===== config.mk =====
export PLATFORM = ihp-sg13g2
export DESIGN_NAME = decode_stage
export DESIGN_NICKNAME = d
export VERILOG_FILES = /design/src/rtl/decode_stage.sv
export SDC_FILE = /design/constraint.sdc
export NUM_CORES = 1
export LEC_CHECK = 0
export BUFFER_PORTS_ARGS = -buffer_cell sg13g2_buf_4
export CAP_MARGIN = 20
export CORE_ASPECT_RATIO = 1.2
export CORE_UTILIZATION = 25
export DETAILED_ROUTE_END_ITERATION = 12
export PLACE_DENSITY_LB_ADDON = 0.1
export SETUP_SLACK_MARGIN = 0.15
export SLEW_MARGIN = 20
export SYNTH_ARGS = -nofsm -noshare
export SYNTH_HDL_FRONTEND = slang
export SYNTH_SLANG_ARGS = --single-unit

===== constraint.sdc =====
create_clock -name i_clk -period 1.1 [get_ports i_clk]
set_input_delay 0.11 -clock i_clk [delete_from_list [all_inputs] [get_ports i_clk]]
set_output_delay 0.11 -clock i_clk [all_outputs]
set_load 0.02 [all_outputs]

===== src/rtl/decode_stage.sv =====
`default_nettype none
// ============================================================================
// Module      : decode_stage
// Description : LEG decode stage. A DEPTH-entry {inst, pc} FIFO absorbs fetch
//               pulses (no backpressure) and the head entry is decoded for
//               execute. Optional macro DECODE_ILLEGAL_EN enables o_illegal.
// Revision    : 1.0 - initial release
// ============================================================================
module decode_stage #(
    parameter int DEPTH = 2
) (
    input  logic        i_clk,
    input  logic        i_rst_n,
    input  logic [31:0] i_inst,
    input  logic        i_inst_ready,
    input  logic [31:0] i_pc,
    input  logic        i_stall,
    input  logic        i_flush,
    output logic        o_valid,
    output logic [31:0] o_pc,
    output logic [5:0]  o_opcode,
    output logic [4:0]  o_rd,
    output logic [4:0]  o_rs1,
    output logic [4:0]  o_rs2,
    output logic [31:0] o_imm,
    output logic        o_rtype,
    output logic        o_overflow,
    output logic        o_illegal
);

    localparam int PTR_W = $clog2(DEPTH);
    localparam int CNT_W = PTR_W + 1;
    localparam logic [CNT_W-1:0] FULL_COUNT = CNT_W'(DEPTH);

    localparam logic [5:0] OP_NOP  = 6'h00;
    localparam logic [5:0] OP_ADD  = 6'h01;
    localparam logic [5:0] OP_SUB  = 6'h02;
    localparam logic [5:0] OP_AND  = 6'h03;
    localparam logic [5:0] OP_OR   = 6'h04;
    localparam logic [5:0] OP_ADDI = 6'h08;
    localparam logic [5:0] OP_LDB  = 6'h09;
    localparam logic [5:0] OP_STB  = 6'h0A;
    localparam logic [5:0] OP_BEQ  = 6'h10;
    localparam logic [5:0] OP_JMP  = 6'h11;

    logic [31:0]      inst_mem [DEPTH];
    logic [31:0]      pc_mem   [DEPTH];
    logic [PTR_W-1:0] wr_ptr;
    logic [PTR_W-1:0] rd_ptr;
    logic [CNT_W-1:0] count;
    logic             overflow;

    logic             valid;
    logic             full;
    logic             pop;
    logic             push;
    logic [31:0]      head_inst;
    logic [31:0]      head_pc;
    logic [5:0]       head_op;

    assign valid     = (count != '0);
    assign full      = (count == FULL_COUNT);
    assign pop       = valid && !i_stall;
    // A full buffer still accepts a pulse when the head leaves on the same edge.
    assign push      = i_inst_ready && (!full || pop);
    assign head_inst = inst_mem[rd_ptr];
    assign head_pc   = pc_mem[rd_ptr];
    assign head_op   = head_inst[31:26];

    always_ff @(posedge i_clk) begin
        if (!i_rst_n) begin
            wr_ptr   <= '0;
            rd_ptr   <= '0;
            count    <= '0;
            overflow <= 1'b0;
        end else if (i_flush) begin
            wr_ptr   <= '0;
            rd_ptr   <= '0;
            count    <= '0;
        end else begin
            if (push) begin
                wr_ptr <= wr_ptr + 1'b1;
            end
            if (pop) begin
                rd_ptr <= rd_ptr + 1'b1;
            end
            case ({push, pop})
                2'b10:   count <= count + 1'b1;
                2'b01:   count <= count - 1'b1;
                default: count <= count;
            endcase
            if (i_inst_ready && !push) begin
                overflow <= 1'b1;
            end
        end
    end

    // Storage is intentionally not reset; o_valid masks stale contents.
    always_ff @(posedge i_clk) begin
        if (push && !i_flush && i_rst_n) begin
            inst_mem[wr_ptr] <= i_inst;
            pc_mem[wr_ptr]   <= i_pc;
        end
    end

    always_comb begin
        o_valid  = valid;
        o_pc     = '0;
        o_opcode = '0;
        o_rd     = '0;
        o_rs1    = '0;
        o_rs2    = '0;
        o_imm    = '0;
        o_rtype  = 1'b0;
        if (valid) begin
            o_pc     = head_pc;
            o_opcode = head_op;
            o_rd     = head_inst[25:21];
            o_rs1    = head_inst[20:16];
            o_rs2    = head_inst[15:11];
            case (head_op)
                OP_ADD, OP_SUB, OP_AND, OP_OR: o_rtype = 1'b1;
                OP_ADDI, OP_LDB, OP_STB, OP_BEQ:
                    o_imm = {{16{head_inst[15]}}, head_inst[15:0]};
                OP_JMP:
                    o_imm = {{6{head_inst[25]}}, head_inst[25:0]};
                default: o_imm = '0;
            endcase
        end
    end

    assign o_overflow = overflow;

`ifdef DECODE_ILLEGAL_EN
    logic op_known;

    always_comb begin
        op_known = 1'b0;
        case (head_op)
            OP_NOP, OP_ADD, OP_SUB, OP_AND, OP_OR,
            OP_ADDI, OP_LDB, OP_STB, OP_BEQ, OP_JMP: op_known = 1'b1;
            default:                                 op_known = 1'b0;
        endcase
    end

    assign o_illegal = valid && !op_known;
`else
    assign o_illegal = 1'b0;
`endif

endmodule
`default_nettype wire

* Word level (Yosys, flattened, before mapping)
Memory sizes are Yosys's and may differ from the RTL's. A register that Yosys moved wholly into a read port is not among the register bits.
Cells that the tools add are included.
** Storage, ports and cells
- Register bits :: 5
- Bits in latches :: 0
- Bits in writable memories :: 128
- ROM bits :: 0
- Input port bits :: 69
- Memories kept :: 2
** Memory list
- inst_mem :: words 2, bits a word 32, read ports 1, clocked after memory_dff 1, wr ports 1, line 46 : logic [31:0] inst_mem [DEPTH];
- pc_mem :: words 2, bits a word 32, read ports 1, clocked after memory_dff 1, wr ports 1, line 47 : logic [31:0] pc_mem [DEPTH];
** Operators by class
- $add $sub $neg :: 4
- Multipliers :: 0
- Div/mod/pow operators :: 0
- Order comparisons :: 0
- Eq/ne operators :: 12
- Shift-type cells :: 0
- Muxes and demuxes :: 16
- Bitwise gates (word level) :: 2
- Reductions and logical operators :: 16
** Operator list (count)
- 32-bit 2-to-1 mux :: 2
- 32-bit case mux with 2 select lines :: 1
- 6-bit by 4-bit equality test with 1-bit output, second input constant :: 3
- 5-bit 2-to-1 mux :: 3
- 6-bit by 2-bit equality test with 1-bit output, second input constant :: 2
- 6-bit by 5-bit equality test with 1-bit output, second input constant :: 2
- 1-bit 2-to-1 mux :: 8
- 4-bit OR reduction :: 2
- 6-bit by 1-bit equality test with 1-bit output, second input constant :: 1
- 6-bit by 3-bit equality test with 1-bit output, second input constant :: 1
- 6-bit 2-to-1 mux :: 1
- 1-bit logical AND :: 5
- 2-bit equality test, second input constant :: 2
- 1-bit logical NOT :: 4
- 2-bit case mux with 2 select lines :: 1
- 2-bit nonzero test :: 2
- 1-bit adder, second input constant :: 2
- 2-bit by 1-bit adder with 2-bit output, second input constant :: 1
- 2-bit by 1-bit equality test with 1-bit output, second input constant :: 1
- 1-bit NOT :: 2
- 2-bit AND reduction :: 1
- 2-bit OR reduction :: 1
- 2-bit by 1-bit subtractor with 2-bit output, second input constant :: 1
- 1-bit logical OR :: 1

* Depth between registers and ports, before layout
Gate-level depths: netlist of the first run.
- Depth in word-level cells :: 8
- Depth in mapped cells :: 9

* Least setup slack after synthesis of the first run
OpenSTA, ideal clock, no wires.
- Kind :: register to output
- From :: register with a tool-made name
- To :: output o_imm[26]
- Data arrival time :: 1.241 ns
- Setup slack :: -0.251 ns
- Cell stages (with the launch flop) :: 9
- Cells stage by stage :: dfrbpq_1 -> buf_16 -> buf_8 -> nand2_1 -> nor3_1 -> o21ai_1 -> buf_2 -> o21ai_1 -> buf_1
** RTL lines
- end, declared :: line 25 : output logic [31:0] o_imm,

==> run summary, run 1 <==
Core Region -> 48010 sq um
# fillers -> 2863
final setup fails -> 107
Lkg Pwr -> 1916 nW
RePlAce Congestion -> 0.4929
Slew Limit Fails -> 0
sequential cell area fraction in the yosys report -> 0.5366
Diodes inserted -> 0
antenna violations before repair -> 0
drt wl/cell -> 25.30 um
Setup CP Type -> reg2out
Worst Path Arrival -> 1450 ps
Num CTS Buffers -> 49
top cells by area, synth -> dfrbpq_1 54%, mux2_1 21%, nand2_1 5.6%, a21oi_1 4.3%, buf_16 2.6%
slew margin rel. -> 0.9297
global-route wire length before repair -> 42.16 mm
Final period util -> 1.418
top cells by count, synth -> 140 x mux2_1, 134 x dfrbpq_1, 94 x nand2_1, 58 x a21oi_1, 17 x buf_1
Die Y -> 277.3 um
Starting Density -> 0.2548
Cell Pwr Density -> 801.5 nW/um^2
RSZ-0062 raised after global routing -> true
Final Hold Viols -> 0
max-fanout violation count -> 1
WL Metal2 -> 14.41 mm
Setup WS pre-CTS -> -174.4 ps
drt total wl -> 27.83 mm
Max Root-Sink Buffers -> 3
Layout Nets -> 1164
DRC violation count after routing -> 0
Tap Count -> 0
Row Count -> 63
Syn Inst Count -> 587
synthesized cell area -> 12230 sq um
outcome -> finished with violations
I/O pins -> 158
FMAX -> 641.3 MHz
most frequent cell after synthesis -> mux2_1
Root Buffer -> buf_8
total Metal3 wirelength after detailed routing -> 13.13 mm
Yosys top cell area share -> 0.5366
pin count of the biggest net entering global routing -> 17
DR WL Metal4 -> 284 um
die width -> 236.9 um
main flop type after synthesis -> dfrbpq_1
Avg Inst Size Synth -> 20.84 sq um
Netlist cell types -> 33
Peak VDD IR -> 15.74 mV
Core Util, Final -> 0.4331
setup ws final -> -459.4 ps
initial DRC count -> 131
number of global-route vias before repair -> 5951
Period minus WS final -> 1559 ps
Clock Latency Late Sink -> 370 ps
CTS Sinks -> 134
CTS H-tree depth -> 5
# Max-Cap Violations -> 0
Hold WC Path Type -> in2reg
Least-Margin Pin Slew -> 176.3 ps
PortBufs -> 156
Vias -> 5336
DPL Wire Length -> 21.29 mm
DRT Pass-1 Iters -> 4
total power -> 0.01667 W
ratio of cells with drive above 1 in the final layout -> 0.3618
Synth area leader -> dfrbpq_1
die area -> 65710 sq um
Startpoint Class -> flop
CTS tree -> built
Ys Warns -> 1
failing checks -> fanout limit, setup timing
vias per cell -> 4.851
Yosys reg bits -> 134
Worst EP required -> 990 ps
Total GRT Usage -> 0.05652
Worst Clk Skew -> 5.825 ps
Overflow after GRT -> 0
clock transition at the registers of the reported paths -> 20 ps
crit end category -> output pin
antenna-violating nets left -> 0
Area Growth Syn to Fin -> 69.97%
worst-path fanout max -> 8
## final timing paths
kind	depth (start not counted)	endpoint	start	slack, ps
setup / recovery	9	o_imm[28]	flop	-460
hold / removal	3	count[0]$_SDFFE_PP0P_	i_flush	20
setup reg to reg	7	pc_mem[1][17]$_DFFE_PP_	count[0]$_SDFFE_PP0P_	-20
hold reg to reg	2	o_overflow$_SDFFE_PN0P_	o_overflow$_SDFFE_PN0P_	300
## registers in the layout, indices dropped and copies added (netlist names), named ones only
signal,count
inst_mem,64
rd_ptr,1
o_overflow,1
pc_mem,64
count,2
wr_ptr,1
## what timing repair did
item	in CTS	in global routing
hold buffers	66	0
endpoints found under the hold margin	133	0
resized for setup	155	40
endpoints found under the setup margin	214	215
pin swaps	13	14
gates cloned	0	0
setup buffers	16	10
## stage by stage
step	std cells	hold WS, ps	TNS [ps]	area (sq um)
floorplan	720	199.8	-1002	13480
global placement	952	281.5	-5787	16250
detailed placement	952	283.5	-6510	16250
CTS	1090	11.05	-31950	20370
global route	1100	17.92	-46360	20790
finish	1100	22.99	-27620	20790
## logic make-up after synthesis
group                     synth area share
AOI/OAI and AO/OA                  0.06006
xor gates and xnor gates          0.005932
buffers and inverters              0.07816
DFF                                 0.5366
muxes                               0.2076
other                             0.001186
and+or+nand+nor                     0.1105
## layer usage
| metal | GRT usage | vias to the layer above | part of all wire |
|---|---|---|---|
| Metal2 | 0.1313 | 2313 | 0.52 |
| Metal5 | 0 | - | 0 |
| Metal1 | - | 2997 | - |
| Metal4 | 0 | 0 | 0.010 |
| Metal3 | 0.09740 | 26 | 0.47 |
## power by group
| part | switching [W] | internal [W] |
|---|---|---|
| clock network | 0.00185 | 0.00433 |
| registers | 0.000354 | 0.00787 |
| logic | 0.000833 | 0.00143 |
| total | 0.00303 | 0.0136 |
## worst max-delay path: stages (launching register included)
cell and delay, ps:
dfrbpq_2 200, buf_8 90, nor3_2 90, a22oi_1 130
buf_1 110, nor3_2 80, a21oi_2 60, o21ai_1 60
buf_4 150, buf_4 120
## cell type report
type                       instances  area, sq um  share of cell area
clock buffer                      50         1511             0.07268
clock inverter                     6        32.66            0.001571
inverter                          16        114.3            0.005497
multi-input combinational        386         5049              0.2428
sequential                       134         6570              0.3159
tie                              135        979.8             0.04712
timing repair buffer             373         6537              0.3144
## placed cells by master (no fill, tap or decap), types with 3 or more instances in the layout
cell type / synthesis / layout
nor2b_1: 10 / 5
buf_8: 13 / 90
xnor2_1: 4 / 4
mux2_1: 140 / 140
dlygate4sd3_1: 0 / 66
nor2_2: 1 / 6
tiehi: 1 / 134
buf_4: 2 / 138
nand2_1: 94 / 77
a21oi_2: 2 / 35
dfrbpq_1: 134 / 131
nor2b_2: 2 / 7
dfrbpq_2: 0 / 3
and2_1: 12 / 12
nor3_2: 6 / 16
a21oi_1: 58 / 25
nand3b_1: 3 / 3
buf_16: 7 / 49
inv_1: 15 / 9
o21ai_1: 16 / 16
buf_1: 17 / 57
nor2_1: 15 / 10
nand2_2: 0 / 17
buf_2: 10 / 23
inv_2: 1 / 12
No activity file was read; power rests on OpenSTA's default activity.
==> run 2, diff against run 1 <==
- CORE_MARGIN: not set -> 35
==> run 2 against run 1 <==
Highest routed layer unchanged. Final cell count increased by 1.4%. Global-route usage decreased by 0.79 points. Critical path type unchanged. Largest cell class is now buffers. The run still ends with fanout limit, setup timing unresolved. Non-clock buffer count up 15. Routed wire length up 14%.
==> run summary, run 2 (synthesis gave the netlist of run 1 again) <==
outcome -> finished with violations
failing checks -> fanout limit, setup timing
biggest regs -> inst_mem: 64 flops, pc_mem: 64 flops, count: 2 flops
Slew Limit Fails -> 0 (unchanged)
worst-path fanout max -> 8 (unchanged)
crit end category -> output pin
antenna-violating nets left -> 0 (unchanged)
Final Non-Filler Cells -> 1115 (+1.4%)
CTS Sinks -> 134 (unchanged)
RePlAce Congestion -> 0.5391 (+9.4%)
slew margin rel. -> 0.9221 (-0.007605)
# Max-Cap Violations -> 0 (unchanged)
DRC violation count after routing -> 0 (unchanged)
Post-Place Cell Area -> 16120 sq um (-0.78%)
internal power -> 0.01377 W (+0.99%)
Final period util -> 1.427 (+0.009277)
die area -> 84940 sq um (+29%)
pin count of the biggest net entering global routing -> 17 (unchanged)
Core Region -> 48010 sq um (unchanged)
clock transition at the registers of the reported paths -> 30 ps (about the same)
Peak VDD IR -> 14.70 mV (-6.6%)
Worst Path Arrival -> 1460 ps (about the same)
setup ws final -> -469.6 ps (-10.20 ps)
antenna violations before repair -> 0 (unchanged)
max-fanout violation count -> 1 (unchanged)
die width -> 271.9 um (+15%)
Final Hold Viols -> 0 (unchanged)
final setup fails -> 111 (+3.7%)
drt wl/cell -> 28.52 um (+13%)
Core Util, Final -> 0.4605 (+0.02736)
Worst EP required -> 990 ps (about the same)
Die Y -> 312.3 um (+13%)
global-route wire length before repair -> 45.69 mm (+8.4%)
leading cell type in the layout, fill and taps excluded -> mux2_1
Vias -> 5417 (+1.5%)
Worst Clk Skew -> 13.22 ps (+7.392 ps)
design area -> 22110 sq um (+6.3%)
Overflow after GRT -> 0 (unchanged)
Setup WS pre-CTS -> -170.6 ps (+3.764 ps)
total power -> 0.01688 W (+1.3%)
Placed Cells -> 939 (-1.4%)
DRT Pass-1 Iters -> 4 (unchanged)
Layout Nets -> 1179 (+1.3%)
combinational share of power -> 0.145 (+0.009)
Switch Pwr -> 0.003113 W (+2.6%)
Row Count -> 63 (unchanged)
Root Buffer -> buf_8
Startpoint Class -> flop
Lkg Pwr -> 1877 nW (-2.0%)
Least-Margin Pin Slew -> 195.4 ps (+19.07 ps)
initial DRC count -> 181 (+38%)
DPL Wire Length -> 24.15 mm (+13%)
vias per cell -> 4.858 (+0.15%)
number of global-route vias before repair -> 6184 (+3.9%)
Cell Pwr Density -> 763.6 nW/um^2 (-4.7%)
RSZ-0062 raised after global routing -> true
CTS H-tree depth -> 5 (unchanged)
Period minus WS final -> 1570 ps (+10.21 ps)
CTS tree -> built
Starting Density -> 0.2548 (unchanged)
clock power share -> 0.365 (-0.006)
sequential group share of total power -> 0.490 (-0.003)
Hold WC Path Type -> in2reg
Total GRT Usage -> 0.04864 (-0.007884)
I/O pins -> 158 (unchanged)
Area Growth Syn to Fin -> 80.71%
sw frac -> 0.1844 (+0.002402)
Diodes inserted -> 0 (unchanged)
Tap Count -> 0 (unchanged)
Num CTS Buffers -> 49 (unchanged)
FMAX -> 637.1 MHz (-0.65%)
Setup CP Type -> reg2out
drt total wl -> 31.80 mm (+14%)
ratio of cells with drive above 1 in the final layout -> 0.4341 (+0.07226)
Max Root-Sink Buffers -> 3 (unchanged)
# fillers -> 2756 (-3.7%)
Clock Latency Late Sink -> 380 ps (about the same)
commonest non-fill, non-tap cells in the layout -> 140 x mux2_1, 136 x buf_8, 134 x tiehi
PortBufs -> 156 (unchanged)
run 2: worst paths after layout:
check	startpoint	end	slack [ps]	cells past startpoint
worst min register to register	o_overflow$_SDFFE_PN0P_	o_overflow$_SDFFE_PN0P_	290	2
worst min-delay path	i_flush	count[0]$_SDFFE_PP0P_	30	3
worst max register to register	count[0]$_SDFFE_PP0P_	pc_mem[0][6]$_DFFE_PP_	-10	7
worst max-delay path	flop	o_imm[5]	-470	9
run 2: stage by stage:
stage	setup TNS, ps	hold slack [ps]
after floorplan	-1002	199.8
after global placement	-5286	281.2
after detailed placement	-6750	284.6
after CTS	-34340	7.750
after global routing	-46540	18.16
final	-32540	27.27
run 2: area by class of cell:
type                       count  area, sq um  area share
timing repair buffer         388         7591      0.3434
inverter                      16        125.2    0.005663
multi-input combinational    386         5296      0.2396
tie                          135        979.8     0.04432
clock inverter                 6        32.66    0.001477
clock buffer                  50         1511     0.06836
sequential                   134         6572      0.2973
run 2: power groups by stage:
stage                     combinational [W]  clock, W  sequential (W)
after CTS                           0.00236   0.00631         0.00826
after global placement              0.00187         0         0.00829
after global routing                0.00266   0.00656         0.00836
after detailed placement            0.00186         0         0.00828
final                               0.00245   0.00616         0.00827
after floorplan                     0.00122         0         0.00815
run 2: worst max-delay path, cell delays in order (launching register included):
cell and delay [ps]:
dfrbpq_2 230, buf_8 90, nand3b_1 90, o21ai_1 60, nor2b_2 130, a21oi_2 70
buf_8 100, buf_16 80, nor3_2 110, buf_4 130
run 2: per-layer routing:
layer / GRT usage / routed length, um
Metal2: 0.1144 / 16980
Metal3: 0.08283 / 14680
Metal4: 0 / 136
Metal5: 0 / 0
run 2: timing repair:
item	4_1_cts	5_1_grt
hold endpoints to repair	133	0
pin swaps	47	46
setup buffers	29	24
setup endpoints to repair	210	215
cloned	0	0
hold buffers	67	0
gates resized for setup	261	89
==> run 3, diff against run 2 <==
- PLACE_DENSITY: not set -> 0.41
- PLACE_DENSITY_LB_ADDON: 0.1 -> not set
- clock period: 1.1 -> 1.8 ns (I/O delays scaled with it)
==> run 3 against run 2 <==
The flow finishes with violations (fanout limit). Count of clock-buffer cells in the layout down 1. Design area down 17%. Flip-flop and latch count unchanged. Sequential power down 39%. Critical path type unchanged. Critical endpoint is now o_imm[13]. Largest power group unchanged.
==> run summary, run 3 (synthesis gave the netlist of run 1 again) <==
Setup WS pre-CTS -> 228.8 ps (+399.4 ps)
Tap Count -> 0 (unchanged)
final setup fails -> 0 (-100%)
failing checks -> fanout limit
clock transition at the registers of the reported paths -> 30 ps (about the same)
setup ws final -> 140.2 ps (+609.8 ps)
pin count of the biggest net entering global routing -> 17 (unchanged)
max-fanout violation count -> 1 (unchanged)
Hold WC Path Type -> in2reg
Worst Clk Skew -> 5.007 ps (-8.210 ps)
vias per cell -> 4.995 (+2.8%)
Lkg Pwr -> 2004 nW (+6.8%)
# Max-Cap Violations -> 0 (unchanged)
Total GRT Usage -> 0.04729 (-0.001349)
Worst EP required -> 1620 ps (+630 ps)
Diodes inserted -> 0 (unchanged)
drt wl/cell -> 30.11 um (+5.6%)
Cell Pwr Density -> 543.2 nW/um^2 (-29%)
Worst Hold Depth -> 3 (unchanged)
Die Y -> 312.3 um (unchanged)
die width -> 271.9 um (unchanged)
worst reg2reg path depth -> 5 (-2)
Row Count -> 63 (unchanged)
Worst Path Arrival -> 1480 ps (+20 ps)
drt total wl -> 30.74 mm (-3.3%)
Core Region -> 48010 sq um (unchanged)
RePlAce Congestion -> 0.5385 (-0.11%)
initial DRC count -> 154 (-15%)
CTS Sinks -> 134 (unchanged)
Final period util -> 0.9221
Setup CP Type -> reg2out
RSZ-0062 raised after global routing -> true
antenna violations before repair -> 0 (unchanged)
Placed Cells -> 889 (-5.3%)
Final Hold Viols -> 0 (unchanged)
CTS H-tree depth -> 5 (unchanged)
Period minus WS final -> 1660 ps
FMAX -> 602.5 MHz
Slew Limit Fails -> 0 (unchanged)
Overflow after GRT -> 0 (unchanged)
Layout Nets -> 1086 (-7.9%)
Critical Path Max Stage Delay -> 250 ps (+20 ps)
ratio of cells with drive above 1 in the final layout -> 0.2801 (-0.1540)
Max Root-Sink Buffers -> 3 (unchanged)
CTS tree -> built
Post-Place Cell Area -> 15090 sq um (-6.4%)
antenna-violating nets left -> 0 (unchanged)
Num CTS Buffers -> 49 (unchanged)
slew margin rel. -> 0.8875 (-0.03454)
leading cell type in the layout, fill and taps excluded -> buf_4
Peak VDD IR -> 6.818 mV (-54%)
DR top layer -> Metal4
DPL Wire Length -> 24.09 mm (-0.23%)
DRC violation count after routing -> 0 (unchanged)
Startpoint Class -> flop
Least-Margin Pin Slew -> 282.0 ps (+86.60 ps)
global-route wire length before repair -> 44.37 mm (-2.9%)
number of global-route vias before repair -> 5678 (-8.2%)
I/O pins -> 158 (unchanged)
Root Buffer -> buf_8
critical path, cell by cell -> nor2b_2 -> a22oi_1 -> a21oi_2 -> a21oi_2 -> buf_8 -> buf_4 -> nor2b_2 -> buf_4
commonest non-fill, non-tap cells in the layout -> 157 x buf_4, 140 x mux2_1, 134 x tiehi
DRT Pass-1 Iters -> 4 (unchanged)
outcome -> finished with violations
die area -> 84940 sq um (unchanged)
total Metal3 wirelength after detailed routing -> 13.72 mm (-6.6%)
Core Util, Final -> 0.3809 (-0.07963)
design area -> 18290 sq um (-17%)
Clock Latency Late Sink -> 370 ps (about the same)
PortBufs -> 156 (unchanged)
biggest regs -> inst_mem: 64 flops, pc_mem: 64 flops, count: 2 flops
Starting Density -> 0.2548 (unchanged)
crit end category -> output pin
Final Non-Filler Cells -> 1021 (-8.4%)
Vias -> 5100 (-5.9%)
WL Metal2 -> 17.02 mm (+0.24%)
worst-path fanout max -> 8 (unchanged)
DR WL Metal4 -> 5 um (-96%)
CP max-delay cell -> dfrbpq_2
Area Growth Syn to Fin -> 49.46%
==> run 3: path summary, 6_finish.rpt <==
kind | start | endpoint | slack, ps
worst max-delay path | flop | o_imm[13] | 140
worst min-delay path | i_inst_ready | count[1]$_SDFFE_PP0P_ | 30
worst max register to register | count[0]$_SDFFE_PP0P_ | pc_mem[1][18]$_DFFE_PP_ | 450
worst min register to register | o_overflow$_SDFFE_PN0P_ | o_overflow$_SDFFE_PN0P_ | 290
==> run 3: timing repair <==
action	in CTS	in global routing
hold endpoints to repair	127	0
endpoints found under the setup margin	66	56
hold buffers	65	0
cloned	0	0
pin swaps	17	9
gates resized for setup	64	28
setup buffers	5	7
==> run 3: cell type report <==
| type | instances | area, sq um |
|---|---|---|
| sequential | 134 | 6568 |
| clock buffer | 49 | 1504 |
| timing repair buffer | 295 | 4278 |
| tie | 135 | 979.8 |
| multi-input combinational | 386 | 4830 |
| inverter | 16 | 92.53 |
| fill | 3035 | 29720 |
| clock inverter | 6 | 32.66 |
==> run 3: critical path: cells and delay by family (launching register included) <==
family                 cells  cell delay (ps)
AND/OR/NAND/NOR            2              220
buffers and inverters      3              310
AO/OA/AOI/OAI              3              340
flip-flops                 1              250
==> run 3: report_power, final <==
| part | internal [W] | switching [W] |
|---|---|---|
| Sequential | 0.00481 | 0.000231 |
| Clock | 0.00264 | 0.00112 |
| Combinational | 0.000694 | 0.000440 |
| Total | 0.00814 | 0.00179 |
==> run 3: metal layers <==
metal,vias to the layer above,track usage
Metal1,2832,-
Metal2,2262,0.1150
Metal3,6,0.07752
Metal4,0,0
Metal5,-,0
==> run 3: per-stage QoR <==
step	hold WS, ps	total power, W	setup TNS (ps)
CTS	9.435	0.01001	0
detailed placement	279.2	0.006045	0
global placement	286.7	0.006046	0
global route	18.82	0.01032	-1.992
floorplan	269.8	0.005688	0
finish	32.53	0.009932	0
